`src/rtl/dht11_emulator.sv`:
```
// dht11_emulator: the sensor end of the DHT11 single-wire protocol.
// It waits for a long host low pulse, then answers with the response
// preamble, 40 data bits (humidity, 0, temperature, 0, checksum) and an
// end pulse, driving the open-drain bus through dht_drive_low.
module dht11_emulator #(
  parameter int CLKS_PER_US    = 50,
  parameter int T_START_MIN_US = 18000,
  parameter int T_WAIT_US      = 30,
  parameter int T_RESP_LOW_US  = 80,
  parameter int T_RESP_HIGH_US = 80,
  parameter int T_BIT_LOW_US   = 50,
  parameter int T_ZERO_HIGH_US = 26,
  parameter int T_ONE_HIGH_US  = 70
) (
  input  logic       clk,
  input  logic       rst,
  input  logic       dht_in,
  input  logic [7:0] temperature,
  input  logic [7:0] humidity,
  output logic       dht_drive_low,
  output logic       busy,
  output logic       frame_done
);

  function automatic int max2(input int a, input int b);
    return (a > b) ? a : b;
  endfunction

  localparam int START_CYC     = T_START_MIN_US * CLKS_PER_US;
  localparam int WAIT_CYC      = T_WAIT_US * CLKS_PER_US;
  localparam int RESP_LOW_CYC  = T_RESP_LOW_US * CLKS_PER_US;
  localparam int RESP_HIGH_CYC = T_RESP_HIGH_US * CLKS_PER_US;
  localparam int BIT_LOW_CYC   = T_BIT_LOW_US * CLKS_PER_US;
  localparam int ZERO_CYC      = T_ZERO_HIGH_US * CLKS_PER_US;
  localparam int ONE_CYC       = T_ONE_HIGH_US * CLKS_PER_US;

  // One counter serves both as the host-low measurement and the phase timer,
  // so it must be wide enough for the longest of them.
  localparam int MAX_CYC = max2(START_CYC,
                                max2(max2(WAIT_CYC, RESP_LOW_CYC),
                                     max2(max2(RESP_HIGH_CYC, BIT_LOW_CYC),
                                          max2(ZERO_CYC, ONE_CYC))));
  localparam int CNT_W   = $clog2(MAX_CYC + 1);

  localparam logic [CNT_W-1:0] START_LIM      = CNT_W'(START_CYC);
  localparam logic [CNT_W-1:0] WAIT_LAST      = CNT_W'(WAIT_CYC - 1);
  localparam logic [CNT_W-1:0] RESP_LOW_LAST  = CNT_W'(RESP_LOW_CYC - 1);
  localparam logic [CNT_W-1:0] RESP_HIGH_LAST = CNT_W'(RESP_HIGH_CYC - 1);
  localparam logic [CNT_W-1:0] BIT_LOW_LAST   = CNT_W'(BIT_LOW_CYC - 1);
  localparam logic [CNT_W-1:0] ZERO_LAST      = CNT_W'(ZERO_CYC - 1);
  localparam logic [CNT_W-1:0] ONE_LAST       = CNT_W'(ONE_CYC - 1);

  typedef enum logic [2:0] {
    IDLE,
    HOST_LOW,
    WAIT,
    RESP_LOW,
    RESP_HIGH,
    BIT_LOW,
    BIT_HIGH,
    END_LOW
  } state_t;

  state_t            state;
  logic [1:0]        sync_q;
  logic              bus_level;
  logic [CNT_W-1:0]  cnt;
  logic [CNT_W-1:0]  phase_last;
  logic              phase_end;
  logic [5:0]        bit_idx;
  logic [39:0]       frame_bits;
  logic [7:0]        checksum;

  assign bus_level = sync_q[1];
  assign checksum  = humidity + temperature;
  assign phase_end = (cnt == phase_last);

  // Two-flop synchronizer for the bus; it resets to the idle (high) level so
  // leaving reset never looks like the start of a host pulse.
  always_ff @(posedge clk or negedge rst) begin
    if (!rst) begin
      sync_q <= 2'b11;
    end else begin
      sync_q <= {sync_q[0], dht_in};
    end
  end

  // Last count value of the current timed phase; a bit's released time
  // depends on the value of the bit being sent.
  always_comb begin
    phase_last = '0;
    case (state)
      WAIT:      phase_last = WAIT_LAST;
      RESP_LOW:  phase_last = RESP_LOW_LAST;
      RESP_HIGH: phase_last = RESP_HIGH_LAST;
      BIT_LOW:   phase_last = BIT_LOW_LAST;
      BIT_HIGH:  phase_last = frame_bits[bit_idx] ? ONE_LAST : ZERO_LAST;
      END_LOW:   phase_last = BIT_LOW_LAST;
      default:   phase_last = '0;
    endcase
  end

  // Protocol sequencer; outputs are updated on the same edge as the state so
  // the bus drive switches cleanly at every phase boundary.
  always_ff @(posedge clk or negedge rst) begin
    if (!rst) begin
      state         <= IDLE;
      cnt           <= '0;
      bit_idx       <= '0;
      frame_bits    <= '0;
      dht_drive_low <= 1'b0;
      busy          <= 1'b0;
      frame_done    <= 1'b0;
    end else begin
      frame_done <= 1'b0;
      case (state)
        IDLE: begin
          if (!bus_level) begin
            state <= HOST_LOW;
            cnt   <= '0;
          end
        end
        HOST_LOW: begin
          if (!bus_level) begin
            if (cnt != '1) cnt <= cnt + 1'b1;
          end else if (cnt >= START_LIM) begin
            frame_bits <= {humidity, 8'h00, temperature, 8'h00, checksum};
            busy       <= 1'b1;
            state      <= WAIT;
            cnt        <= '0;
          end else begin
            state <= IDLE;
          end
        end
        WAIT: begin
          if (phase_end) begin
            state         <= RESP_LOW;
            cnt           <= '0;
            dht_drive_low <= 1'b1;
          end else cnt <= cnt + 1'b1;
        end
        RESP_LOW: begin
          if (phase_end) begin
            state         <= RESP_HIGH;
            cnt           <= '0;
            dht_drive_low <= 1'b0;
          end else cnt <= cnt + 1'b1;
        end
        RESP_HIGH: begin
          if (phase_end) begin
            state         <= BIT_LOW;
            cnt           <= '0;
            bit_idx       <= 6'd39;
            dht_drive_low <= 1'b1;
          end else cnt <= cnt + 1'b1;
        end
        BIT_LOW: begin
          if (phase_end) begin
            state         <= BIT_HIGH;
            cnt           <= '0;
            dht_drive_low <= 1'b0;
          end else cnt <= cnt + 1'b1;
        end
        BIT_HIGH: begin
          if (phase_end) begin
            cnt           <= '0;
            dht_drive_low <= 1'b1;
            if (bit_idx == 6'd0) begin
              state <= END_LOW;
            end else begin
              bit_idx <= bit_idx - 6'd1;
              state   <= BIT_LOW;
            end
          end else cnt <= cnt + 1'b1;
        end
        END_LOW: begin
          if (phase_end) begin
            state         <= IDLE;
            cnt           <= '0;
            dht_drive_low <= 1'b0;
            busy          <= 1'b0;
            frame_done    <= 1'b1;
          end else cnt <= cnt + 1'b1;
        end
        default: begin
          state         <= IDLE;
          cnt           <= '0;
          dht_drive_low <= 1'b0;
          busy          <= 1'b0;
        end
      endcase
    end
  end

endmodule

```
`config.mk`:
```
export PLATFORM = ihp-sg13g2
export DESIGN_NAME = dht11_emulator
export DESIGN_NICKNAME = d
export VERILOG_FILES = /design/src/rtl/dht11_emulator.sv
export SDC_FILE = /design/constraint.sdc
export NUM_CORES = 1
export LEC_CHECK = 0
export ABC_AREA = 0
export BUFFER_PORTS_ARGS = -buffer_cell sg13g2_buf_4
export CAP_MARGIN = 20
export CORE_MARGIN = 18
export CORE_UTILIZATION = 50
export DETAILED_ROUTE_END_ITERATION = 10
export GPL_TIMING_DRIVEN = 1
export PLACE_DENSITY = 0.72
export SYNTH_ARGS = -nofsm -noshare
export SYNTH_HDL_FRONTEND = slang
export SYNTH_SLANG_ARGS = --single-unit
```
`constraint.sdc`:
```
create_clock -name clk -period 1.7 [get_ports clk]
set_input_delay 0.34 -clock clk [delete_from_list [all_inputs] [get_ports clk]]
set_output_delay 0.34 -clock clk [all_outputs]
set_load 0.02 [all_outputs]
```
==> results of run 1 <==
[where the power goes]
part	total (W)	internal [W]	switching, W
combinational	0.000165	0.0000768	0.0000877
sequential	0.00186	0.00185	0.00000838
clock	0.00120	0.000777	0.000421
total	0.00322	0.00270	0.000517
[how the worst max path moves through the flow]
stage / startpoint / to / cells past startpoint
2_1_floorplan: bit_idx[1]$_DFFE_PN0P_ / state[2]$_DFFE_PN0P_ / 10
3_3_place_gp: bit_idx[1]$_DFFE_PN0P_ / state[2]$_DFFE_PN0P_ / 10
3_5_place_dp: bit_idx[1]$_DFFE_PN0P_ / state[2]$_DFFE_PN0P_ / 10
4_1_cts: bit_idx[1]$_DFFE_PN0P_ / state[2]$_DFFE_PN0P_ / 9
5_1_grt: bit_idx[1]$_DFFE_PN0P_ / dht_drive_low$_DFFE_PN0P_ / 11
6_report: bit_idx[1]$_DFFE_PN0P_ / dht_drive_low$_DFFE_PN0P_ / 10
[worst max-delay path, delay by kind of cell, from the launching register on]
| family | cells | cell delay [ns] |
|---|---|---|
| AND/OR/NAND/NOR | 5 | 0.60 |
| multiplexers | 3 | 0.53 |
| flip-flops | 1 | 0.21 |
| AO/OA/AOI/OAI | 1 | 0.20 |
| buffers and inverters | 1 | 0.13 |
[placed cells by master, fill, tap and decap left out, drive strengths merged]
cell type | Yosys | final
xor2 | 8 | 8
and3 | 3 | 3
nand2 | 22 | 22
mux4 | 4 | 4
o21ai | 23 | 23
nor2 | 31 | 31
a221oi | 2 | 2
xnor2 | 27 | 27
or2 | 5 | 5
and2 | 20 | 20
nor3 | 9 | 9
or3 | 4 | 4
inv | 11 | 17
a22oi | 6 | 6
a21oi | 24 | 24
nor4 | 5 | 5
nand3b | 2 | 2
dfrbpq | 58 | 58
buf | 15 | 105
nand2b | 11 | 11
or4 | 2 | 2
nand4 | 7 | 7
nand3 | 15 | 15
a21o | 2 | 2
nor2b | 9 | 9
mux2 | 32 | 32
and4 | 3 | 3
[synth_stat cells]
cell	number
a21o_1	2
a21oi_1	23
a21oi_2	1
a221oi_1	2
a22oi_1	6
and2_1	20
and3_1	2
and3_2	1
and4_1	3
buf_1	9
buf_16	1
buf_2	3
buf_8	2
dfrbpq_1	58
inv_1	11
mux2_1	31
mux2_2	1
mux4_1	4
nand2_1	22
nand2b_1	11
nand3_1	15
nand3b_1	2
nand4_1	7
nor2_1	31
nor2b_1	9
nor3_1	8
nor3_2	1
nor4_1	3
nor4_2	2
o21ai_1	23
or2_1	5
or3_1	4
or4_1	2
xnor2_1	27
xor2_1	8
[layout make-up]
| class | instances | area (um2) |
|---|---|---|
| inverter | 11 | 59.9 |
| sequential | 58 | 2850 |
| timing repair buffer | 79 | 798 |
| multi-input combinational | 276 | 3180 |
| clock inverter | 6 | 32.7 |
| clock buffer | 26 | 457 |
| fill | 627 | 4820 |
[per-layer routing]
metal | GRT usage (%) | vias up | part of all wire [%]
Metal2 | 16.5 | 1239 | 52
Metal1 | - | 1491 | -
Metal4 | 0 | 2 | 1.5
Metal3 | 11.8 | 32 | 47
Metal5 | 0 | - | 0.13
[cells by family (layout without fill, tap and decap cells)]
family,after synthesis,count (layout)
multiplexers,36,36
XOR/XNOR,35,35
buffers and inverters,26,122
flip-flops,58,58
AO/OA/AOI/OAI,57,57
AND/OR/NAND/NOR,148,148
[registers in the layout, indices dropped and copies added, names as in the netlist]
signal / cells
frame_bits: 24
cnt: 20
bit_idx: 6
state: 3
sync_q: 2
busy: 1
dht_drive_low: 1
frame_done: 1
[timing repair]
action / CTS / global route
resized for setup: 6 / 9
gates cloned: 0 / 0
hold endpoints to repair: 0 / 0
setup endpoints to repair: 22 / 30
setup buffers: 5 / 3
pin swaps: 15 / 8
[per-stage QoR]
step	setup slack (ns)	hold slack [ns]	area (um2)
floorplan	-0.00569	0.184	6240
global placement	-0.0554	0.186	6780
detailed placement	-0.0919	0.185	6780
CTS	-0.0805	0.120	7330
global route	-0.220	0.109	7380
finish	-0.0854	0.135	7380
==> out/results.txt, run 1 <==
Status -> complete, but fails checks
FF-to-FF setup slack -> -0.09 ns
Relative slew margins -> 90.8%
Metal4 routed wirelength -> 151 um
Final setup vio count -> 22
Pins over their fanout limit -> 1
Pwr dens -> 436 nW/um2
Main combinational cell family by area after synthesis -> simple AND/OR/NAND/NOR gates
Largest stage delay, worst path -> 0.21 ns
Share of cells above drive strength 1 -> 14.7%
Hold_sp -> dht_in
Total CTS buffers -> 17
Cells after Synth -> 360
Xor-xnor portion of the synthesized cell area -> 8.14%
Pre-antenna DRT Iters -> 4
H-tree depth -> 4
Fin. Hold Viols -> 0
Total number of vias -> 2,764
# DRC -> 0
Rows -> 29
GRT Total Usage -> 6.95%
Hold Path Class -> input port to register
PnR worst setup slack -> -0.0854 ns
Die Span X -> 148 um
Yosys warnings -> 1
Failing checks -> fanout limit, setup timing
Clock Sinks -> 58
DP Wirelength -> 7880 um
Clk Tree Root Cell -> buf_4
Area share of the largest cell type after synthesis -> 45.6%
Post-Syn Nets -> 379
Crit path max fanout -> 5
First-pass GRT wire length -> 17,300 um
Pin count of the biggest net entering global routing -> 17
Leading area contributor after synthesis -> dfrbpq_1
Routability cong. -> 0.508
Full die area -> 21,800 um2
Min Tclk post-route -> 1.79 ns
Global route overflow -> 0
WHS Path Cells -> 2
# Taps -> 0
Tcrit/Tclk final -> 105%
Simple-gate share of the synthesized area -> 21.8%
Antenna violations before repair -> 0
Non-Filler Instances -> 456
Clock Latency Late Sink -> 0.33 ns
Reg2Reg Depth -> 10
Initial DRC count -> 130
FMAX -> 0.560 GHz
Die height -> 148 um
Element type at the critical path start -> register
Hold_buf cts -> 0
Final nets -> 462
Power, Total -> 0.00322 W
Compound-cell area share of the yosys netlist -> 8.84%
Top area cells in the synthesized netlist -> dfrbpq_1 46%, mux2_1 9.0%, xnor2_1 6.3%
Vias in the first global route -> 2,951
Final cell utilization of the core -> 60.5%
Worst Path Required -> 1.91 ns
Core Area -> 12,200 um2
Worst slew pin tran -> 0.230 ns
Hold path endpoint -> sync_q[0]$_DFF_PN1_
Synthesis-to-finish area growth -> 18.4%
Distinct cells, synth -> 35
Total negative setup slack -> -0.904 ns
Setup CP Type -> register to register
Post-DR wirelength/cell -> 22.7 um
Remaining antenna violation count -> 0
CTS tree -> done
Clk slew on worst S/H paths -> 0.03 ns
Worst EP arrival -> 2.00 ns
Leakage Power -> 347 nW
#FFs+latches synth -> 58
End of the worst register-to-register path -> dht_drive_low$_DFFE_PN0P_
# diodes -> 0
CP Capture Type -> register
Worst flop-to-flop path startpoint -> bit_idx[1]$_DFFE_PN0P_
Avg Inst Size Synth -> 17.3 um2
Total Wirelength -> 10,300 um
Cells after DPL -> 416
VDD IR-drop max -> 5400 uV
Maxcap violations -> 0
Crit-path cells -> mux4_1 -> nor2_1 -> or4_1 -> a221oi_1 -> nand2_1 -> mux2_2 -> nor3_2 -> buf_1 -> nand2_2 -> mux2_1
CP max stage cell -> dfrbpq_2
Clk_skew -> 0.00556 ns
Metal2 WL -> 5340 um
Synth Cell Area -> 6240 um2
Seq/Total Area, Yosys -> 45.6%
Post-synthesis mux area share -> 11.8%
IO buf count -> 21
Initial core utilization -> 51.1%
Slew Limit Fails -> 0
Ports -> 22
CTS max path bufs -> 2
Metal3 WL -> 4840 um
Via-per-instance ratio -> 6.06
RSZ-0062 raised after global routing -> yes
Power figures use the tool's default switching activity.
==> inputs of run 2 (changes only) <==
--- a/config.mk
+++ b/config.mk
@@ -9,10 +9,10 @@
 export BUFFER_PORTS_ARGS = -buffer_cell sg13g2_buf_4
 export CAP_MARGIN = 20
 export CORE_MARGIN = 18
-export CORE_UTILIZATION = 50
+export CORE_UTILIZATION = 30
 export DETAILED_ROUTE_END_ITERATION = 10
 export GPL_TIMING_DRIVEN = 1
-export PLACE_DENSITY = 0.72
+export SKIP_CTS_REPAIR_TIMING = 1
 export SYNTH_ARGS = -nofsm -noshare
 export SYNTH_HDL_FRONTEND = slang
 export SYNTH_SLANG_ARGS = --single-unit
==> constraint.sdc (replaced) <==
create_clock -name clk -period 1.7 [get_ports clk]
set_input_delay 0.34 -clock clk [delete_from_list [all_inputs] [get_ports clk]]
set_output_delay 0.34 -clock clk [all_outputs]
set_load 0.05 [all_outputs]
==> out/results.txt, run 2 (same netlist as run 1, synthesis figures left out) <==
Clk Tree Root Cell -> buf_8
Max reg flops -> 24
First-pass GRT wire length -> 17,900 um
CTS tree -> done
Total Wirelength -> 11,100 um
Initial DRC count -> 119
Hold Path Class -> input port to register
Total CTS buffers -> 17
Total negative setup slack -> -2.76 ns
Hold_sp -> dht_in
Ports -> 22
H-tree depth -> 4
Clk_skew -> 0.00573 ns
Clock Latency Late Sink -> 0.29 ns
Share of cells above drive strength 1 -> 14.3%
Status -> complete, but fails checks
Finished Cell Area -> 7820 um2
Post-DR wirelength/cell -> 24.0 um
CP Capture Point -> dht_drive_low$_DFFE_PN0P_
PnR worst setup slack -> -0.180 ns
RSZ-0062 raised after global routing -> yes
Critical Path Source -> bit_idx[1]$_DFFE_PN0P_
Worst flop-to-flop path startpoint -> bit_idx[1]$_DFFE_PN0P_
Family with the most delay on the worst path -> simple AND/OR/NAND/NOR gates
Full die area -> 32,500 um2
DP Wirelength -> 8580 um
Slew Limit Fails -> 0
Final setup vio count -> 22
Critical Path Stages -> 11
Pwr dens -> 516 nW/um2
Worst EP arrival -> 2.05 ns
FMAX -> 0.532 GHz
Clock Sinks -> 58
Synthesis-to-finish area growth -> 25.4%
GRT Total Usage -> 4.66%
# diodes -> 0
Fillers -> 1,241
Worst Path Required -> 1.87 ns
Via-per-instance ratio -> 6.13
Most common cell after layout, fill and taps aside -> buf_1
FF-to-FF setup slack -> -0.18 ns
Tcrit/Tclk final -> 111%
Leakage Power -> 817 nW
Core Area -> 20,100 um2
Pin count of the biggest net entering global routing -> 17
Element type at the critical path start -> register
Clk slew on worst S/H paths -> 0.03 ns
End of the worst register-to-register path -> dht_drive_low$_DFFE_PN0P_
Global route overflow -> 0
Min Tclk post-route -> 1.88 ns
# Taps -> 0
Reg2Reg Depth -> 11
Worst slew pin tran -> 0.269 ns
Die height -> 180 um
Multi-input gate area -> 3180 um2
Most frequent cell on the critical path -> buf_1
Rows -> 37
Commonest cells after routing, fill and taps aside -> 60 x buf_1, 55 x dfrbpq_1, 31 x nor2_1, 31 x mux2_1, 27 x xnor2_1
Die Span X -> 180 um
Reg with most FFs -> frame_bits
Total number of vias -> 2,840
Final nets -> 469
CP max stage cell -> dfrbpq_2
Switching Share -> 15.8%
Relative slew margins -> 89.3%
Combinational Power Share -> 4.0%
Initial core utilization -> 31.1%
VDD IR-drop max -> 7660 uV
Antenna violations before repair -> 0
Fin. Hold Viols -> 0
Setup CP Type -> register to register
Maxcap violations -> 0
IO buf count -> 21
Internal -> 0.00340 W
CTS max path bufs -> 2
# DRC -> 0
Pins over their fanout limit -> 1
CP Capture Type -> register
Switching Power -> 0.000639 W
Largest registers -> frame_bits: 24 flops, cnt: 20 flops, bit_idx: 6 flops
Largest stage delay, worst path -> 0.21 ns
Routability cong. -> 0.486
Placed Area -> 6870 um2
Part of the power in the clock network -> 49.9%
Worst Path Buf+Inv -> 2
Crit path max fanout -> 5
Failing checks -> fanout limit, setup timing
Pre-antenna DRT Iters -> 4
Crit-path cells -> mux4_1 -> nor2_1 -> or4_1 -> a221oi_1 -> buf_1 -> nand2_2 -> mux2_2 -> nor3_2 -> buf_1 -> nand2_1 -> mux2_1
Remaining antenna violation count -> 0
Sequential Power Share -> 46.0%
Vias in the first global route -> 2,970
Register area -> 2850 um2
run 2: layout make-up:
cell class	count	share of cell area, %
clock buffers	26	10.4
clock inverters	6	0.417
inverters	11	0.765
multi-input cells	276	40.6
flip-flops and latches	58	36.4
repair buffers	86	11.4
run 2: metrics by stage:
| step | setup WS [ns] | instances | util (%) | total power, W | hold WS, ns |
|---|---|---|---|---|---|
| finish | -0.180 | 463 | 39.0 | 0.00404 | 0.172 |
| global route | -0.267 | 463 | 39.0 | 0.00414 | 0.167 |
| CTS | -0.141 | 456 | 38.5 | 0.00406 | 0.169 |
| detailed placement | -0.119 | 424 | 34.2 | 0.00203 | 0.194 |
| global placement | -0.0455 | 424 | 34.2 | 0.00203 | 0.186 |
| floorplan | -0.00569 | 360 | - | 0.00195 | 0.184 |
run 2: power by group through the flow:
stage / Sequential, W / Combinational, W / Clock (W)
6_report: 0.00186 / 0.000163 / 0.00202
5_1_grt: 0.00186 / 0.000180 / 0.00210
4_1_cts: 0.00186 / 0.000160 / 0.00204
3_5_place_dp: 0.00187 / 0.000160 / 0
3_3_place_gp: 0.00187 / 0.000155 / 0
2_1_floorplan: 0.00187 / 0.0000814 / 0
run 2: worst min path at each step:
stage	to	cells after the start
after CTS	sync_q[0]$_DFF_PN1_	2
after global routing	sync_q[0]$_DFF_PN1_	2
after global placement	sync_q[1]$_DFF_PN1_	0
after detailed placement	sync_q[1]$_DFF_PN1_	0
final	sync_q[0]$_DFF_PN1_	2
after floorplan	sync_q[1]$_DFF_PN1_	0
run 2: worst register-to-register path, stage delays in order, from the launching register on:
cell      delay [ns]
dfrbpq_2        0.21
mux4_1          0.21
nor2_1          0.04
or4_1           0.21
a221oi_1        0.20
buf_1           0.13
nand2_2         0.06
mux2_2          0.18
nor3_2          0.20
buf_1           0.15
nand2_1         0.07
mux2_1          0.14
run 2: layer usage:
layer / track usage [%] / up-vias / routed length [um] / share of wire [%]
Metal3: 7.88 / 54 / 5050 / 45
Metal2: 11.1 / 1287 / 5820 / 52
Metal5: 0 / - / 0 / 0
Metal1: - / 1499 / - / -
Metal4: 0 / 0 / 257 / 2.3
==> inputs of run 3 (changes only) <==
--- a/config.mk
+++ b/config.mk
@@ -5,7 +5,7 @@
 export SDC_FILE = /design/constraint.sdc
 export NUM_CORES = 1
 export LEC_CHECK = 0
-export ABC_AREA = 0
+export ABC_AREA = 1
 export BUFFER_PORTS_ARGS = -buffer_cell sg13g2_buf_4
 export CAP_MARGIN = 20
 export CORE_MARGIN = 18
==> out/results.txt, run 3 <==
DP Wirelength -> 8950 um
# diodes -> 0
FF-to-FF setup slack -> -0.05 ns
IO buf count -> 21
# Taps -> 0
Cells after Synth -> 453
Metal3 track demand over resource -> 7.47%
Area share of the largest cell type after synthesis -> 44.3%
Rows -> 38
PnR worst setup slack -> -0.0540 ns
# DRC -> 0
Post-Syn Nets -> 472
Routability cong. -> 0.486
Element type at the critical path start -> register
Maxcap violations -> 0
Avg Inst Size Synth -> 14.2 um2
CTS tree -> done
Pin count of the biggest net entering global routing -> 17
Setup CP Type -> register to register
Power, Total -> 0.00416 W
Clock Latency Late Sink -> 0.29 ns
VDD IR-drop max -> 11,800 uV
Crit path max fanout -> 6
Relative slew margins -> 90.6%
Part of the power in the clock network -> 46.8%
Multi-input gate area -> 3080 um2
Max reg flops -> 24
Most frequent cell after synthesis -> nand2_1
Via-per-instance ratio -> 5.48
Worst Path Required -> 1.87 ns
GR Util Metal2 -> 13.1%
Hold_sp -> dht_in
Most common cell after layout, fill and taps aside -> nand2_1
Pre-antenna DRT Iters -> 4
Clk Tree Root Cell -> buf_8
Synth Cell Area -> 6410 um2
Worst flop-to-flop path startpoint -> bit_idx[2]$_DFFE_PN0P_
Final setup vio count -> 15
Leakage Power -> 856 nW
FMAX -> 0.570 GHz
H-tree depth -> 4
Min Tclk post-route -> 1.75 ns
Register area -> 2850 um2
Initial DRC count -> 142
GR peak layer -> Metal2
WHS Path Cells -> 2
Clk slew on worst S/H paths -> 0.03 ns
Slew Limit Fails -> 0
Synth cell count leaders -> 98 x nand2_1, 58 x dfrbpq_1, 47 x o21ai_1, 46 x inv_1, 36 x nor2_1
Synthesis-to-finish area growth -> 27.4%
Total Wirelength -> 11,600 um
First-pass GRT wire length -> 19,000 um
Final nets -> 580
Clock Sinks -> 58
Pins over their fanout limit -> 1
Initial core utilization -> 30.6%
Tcrit/Tclk final -> 103%
GRT Total Usage -> 4.97%
Die Span X -> 182 um
Leading area contributor after synthesis -> dfrbpq_1
Sequential Power Share -> 44.6%
Total CTS buffers -> 17
End of the worst register-to-register path -> state[0]$_DFFE_PN0P_
Yosys warnings -> 1
CTS max path bufs -> 2
Reg2Reg Depth -> 15
Switching Power -> 0.000762 W
Non-Filler Instances -> 565
Ys flop type -> dfrbpq_1
Antenna violations before repair -> 0
Seq/Total Area, Yosys -> 44.3%
Pwr dens -> 510 nW/um2
Hold Path Class -> input port to register
Ports -> 22
Fillers -> 1,320
Full die area -> 33,200 um2
Hold path endpoint -> sync_q[0]$_DFF_PN1_
Status -> complete, but fails checks
Failing checks -> fanout limit, setup timing
Clk_skew -> 0.00869 ns
Share of cells above drive strength 1 -> 21.2%
CP Capture Type -> register
Commonest cells after routing, fill and taps aside -> 89 x nand2_1, 65 x buf_1, 51 x dfrbpq_1
Total number of vias -> 3,099
Largest registers -> frame_bits: 24 flops, cnt: 20 flops, bit_idx: 6 flops
Core Area -> 21,000 um2
Switching Share -> 18.3%
Remaining antenna violation count -> 0
Reg with most FFs -> frame_bits
Global route overflow -> 0
Worst EP arrival -> 1.92 ns
Combinational Power Share -> 8.7%
Distinct cells, synth -> 30
Fin. Hold Viols -> 0
Post-DR wirelength/cell -> 20.6 um
Top area cells in the synthesized netlist -> dfrbpq_1 44%, nand2_1 11%, o21ai_1 6.6%
Metal4 Use GR -> 0%
#FFs+latches synth -> 58
Die height -> 182 um
Internal -> 0.00340 W
Cells after DPL -> 529
RSZ-0062 raised after global routing -> yes
Vias in the first global route -> 3,194
Worst slew pin tran -> 0.235 ns
## run 3: cell types whose count changed after synthesis, moves of 9 or more
cell      change
nand2b_1      -9
mux2_1       -26
nor2_2       +12
nand3_1      +15
inv_1        +35
nand2_2      +12
nand2_1      +76
and2_1       -20
o21ai_1      +24
## run 3: per-stage QoR
step	util (%)	setup WS (ns)	hold slack, ns	setup TNS, ns	area, um2
2_1_floorplan	-	0.126	0.184	0	6410
3_3_place_gp	33.8	-0.00767	0.186	-0.00767	7090
3_5_place_dp	33.8	-0.0805	0.188	-0.809	7090
4_1_cts	37.6	-0.0876	0.160	-0.805	7870
5_1_grt	39.0	-0.175	0.155	-3.29	8170
6_report	39.0	-0.0540	0.173	-0.228	8170
## run 3: cells by family (layout without fill, tap and decap cells)
logic type      Yosys count  count (layout)  share of synthesized area [%]
simple gates            213             213                           27.6
flops                    58              58                           44.3
buf+inv                  71             183                           8.43
mux                       5               5                           1.41
xor+xnor                 34              34                           7.70
compound gates           72              72                           10.5
## run 3: area by class of cell
class / instances / area share, %
multi-input combinational: 324 / 37.8
sequential: 58 / 34.9
timing repair buffer: 105 / 13.6
clock buffer: 17 / 9.18
inverter: 55 / 4.13
clock inverter: 6 / 0.400
## run 3: worst max-delay path by stage
stage	cells past startpoint	from	end
2_1_floorplan	16	cnt[1]$_DFFE_PN0P_	cnt[19]$_DFFE_PN0P_
3_3_place_gp	17	bit_idx[1]$_DFFE_PN0P_	bit_idx[5]$_DFFE_PN0P_
3_5_place_dp	17	bit_idx[1]$_DFFE_PN0P_	bit_idx[5]$_DFFE_PN0P_
4_1_cts	16	bit_idx[1]$_DFFE_PN0P_	bit_idx[0]$_DFFE_PN0P_
5_1_grt	15	bit_idx[2]$_DFFE_PN0P_	state[0]$_DFFE_PN0P_
6_report	15	bit_idx[2]$_DFFE_PN0P_	state[0]$_DFFE_PN0P_
## run 3: power by group through the flow
stage	sequential [W]	clock, W	combinational (W)
2_1_floorplan	0.00185	0	0.000204
3_3_place_gp	0.00186	0	0.000325
3_5_place_dp	0.00186	0	0.000328
4_1_cts	0.00185	0.00197	0.000332
5_1_grt	0.00186	0.00203	0.000398
6_report	0.00185	0.00195	0.000360
## run 3: metal layers
metal   up-vias  wire length, um
Metal1     1713                -
Metal4        0              302
Metal2     1336             6650
Metal5        -                0
Metal3       50             4680
## run 3: worst max-delay path, cell delays in order (launching register included)
cell	delay, ns
dfrbpq_2	0.23
buf_8	0.09
nand2_1	0.06
nand3_1	0.06
nand2_1	0.05
o21ai_1	0.09
nor2b_2	0.13
nand3_1	0.18
nand2_1	0.09
xnor2_1	0.09
nor2b_2	0.14
nand3_1	0.11
nand2_2	0.10
buf_1	0.10
nand3_1	0.06
nand2_1	0.05
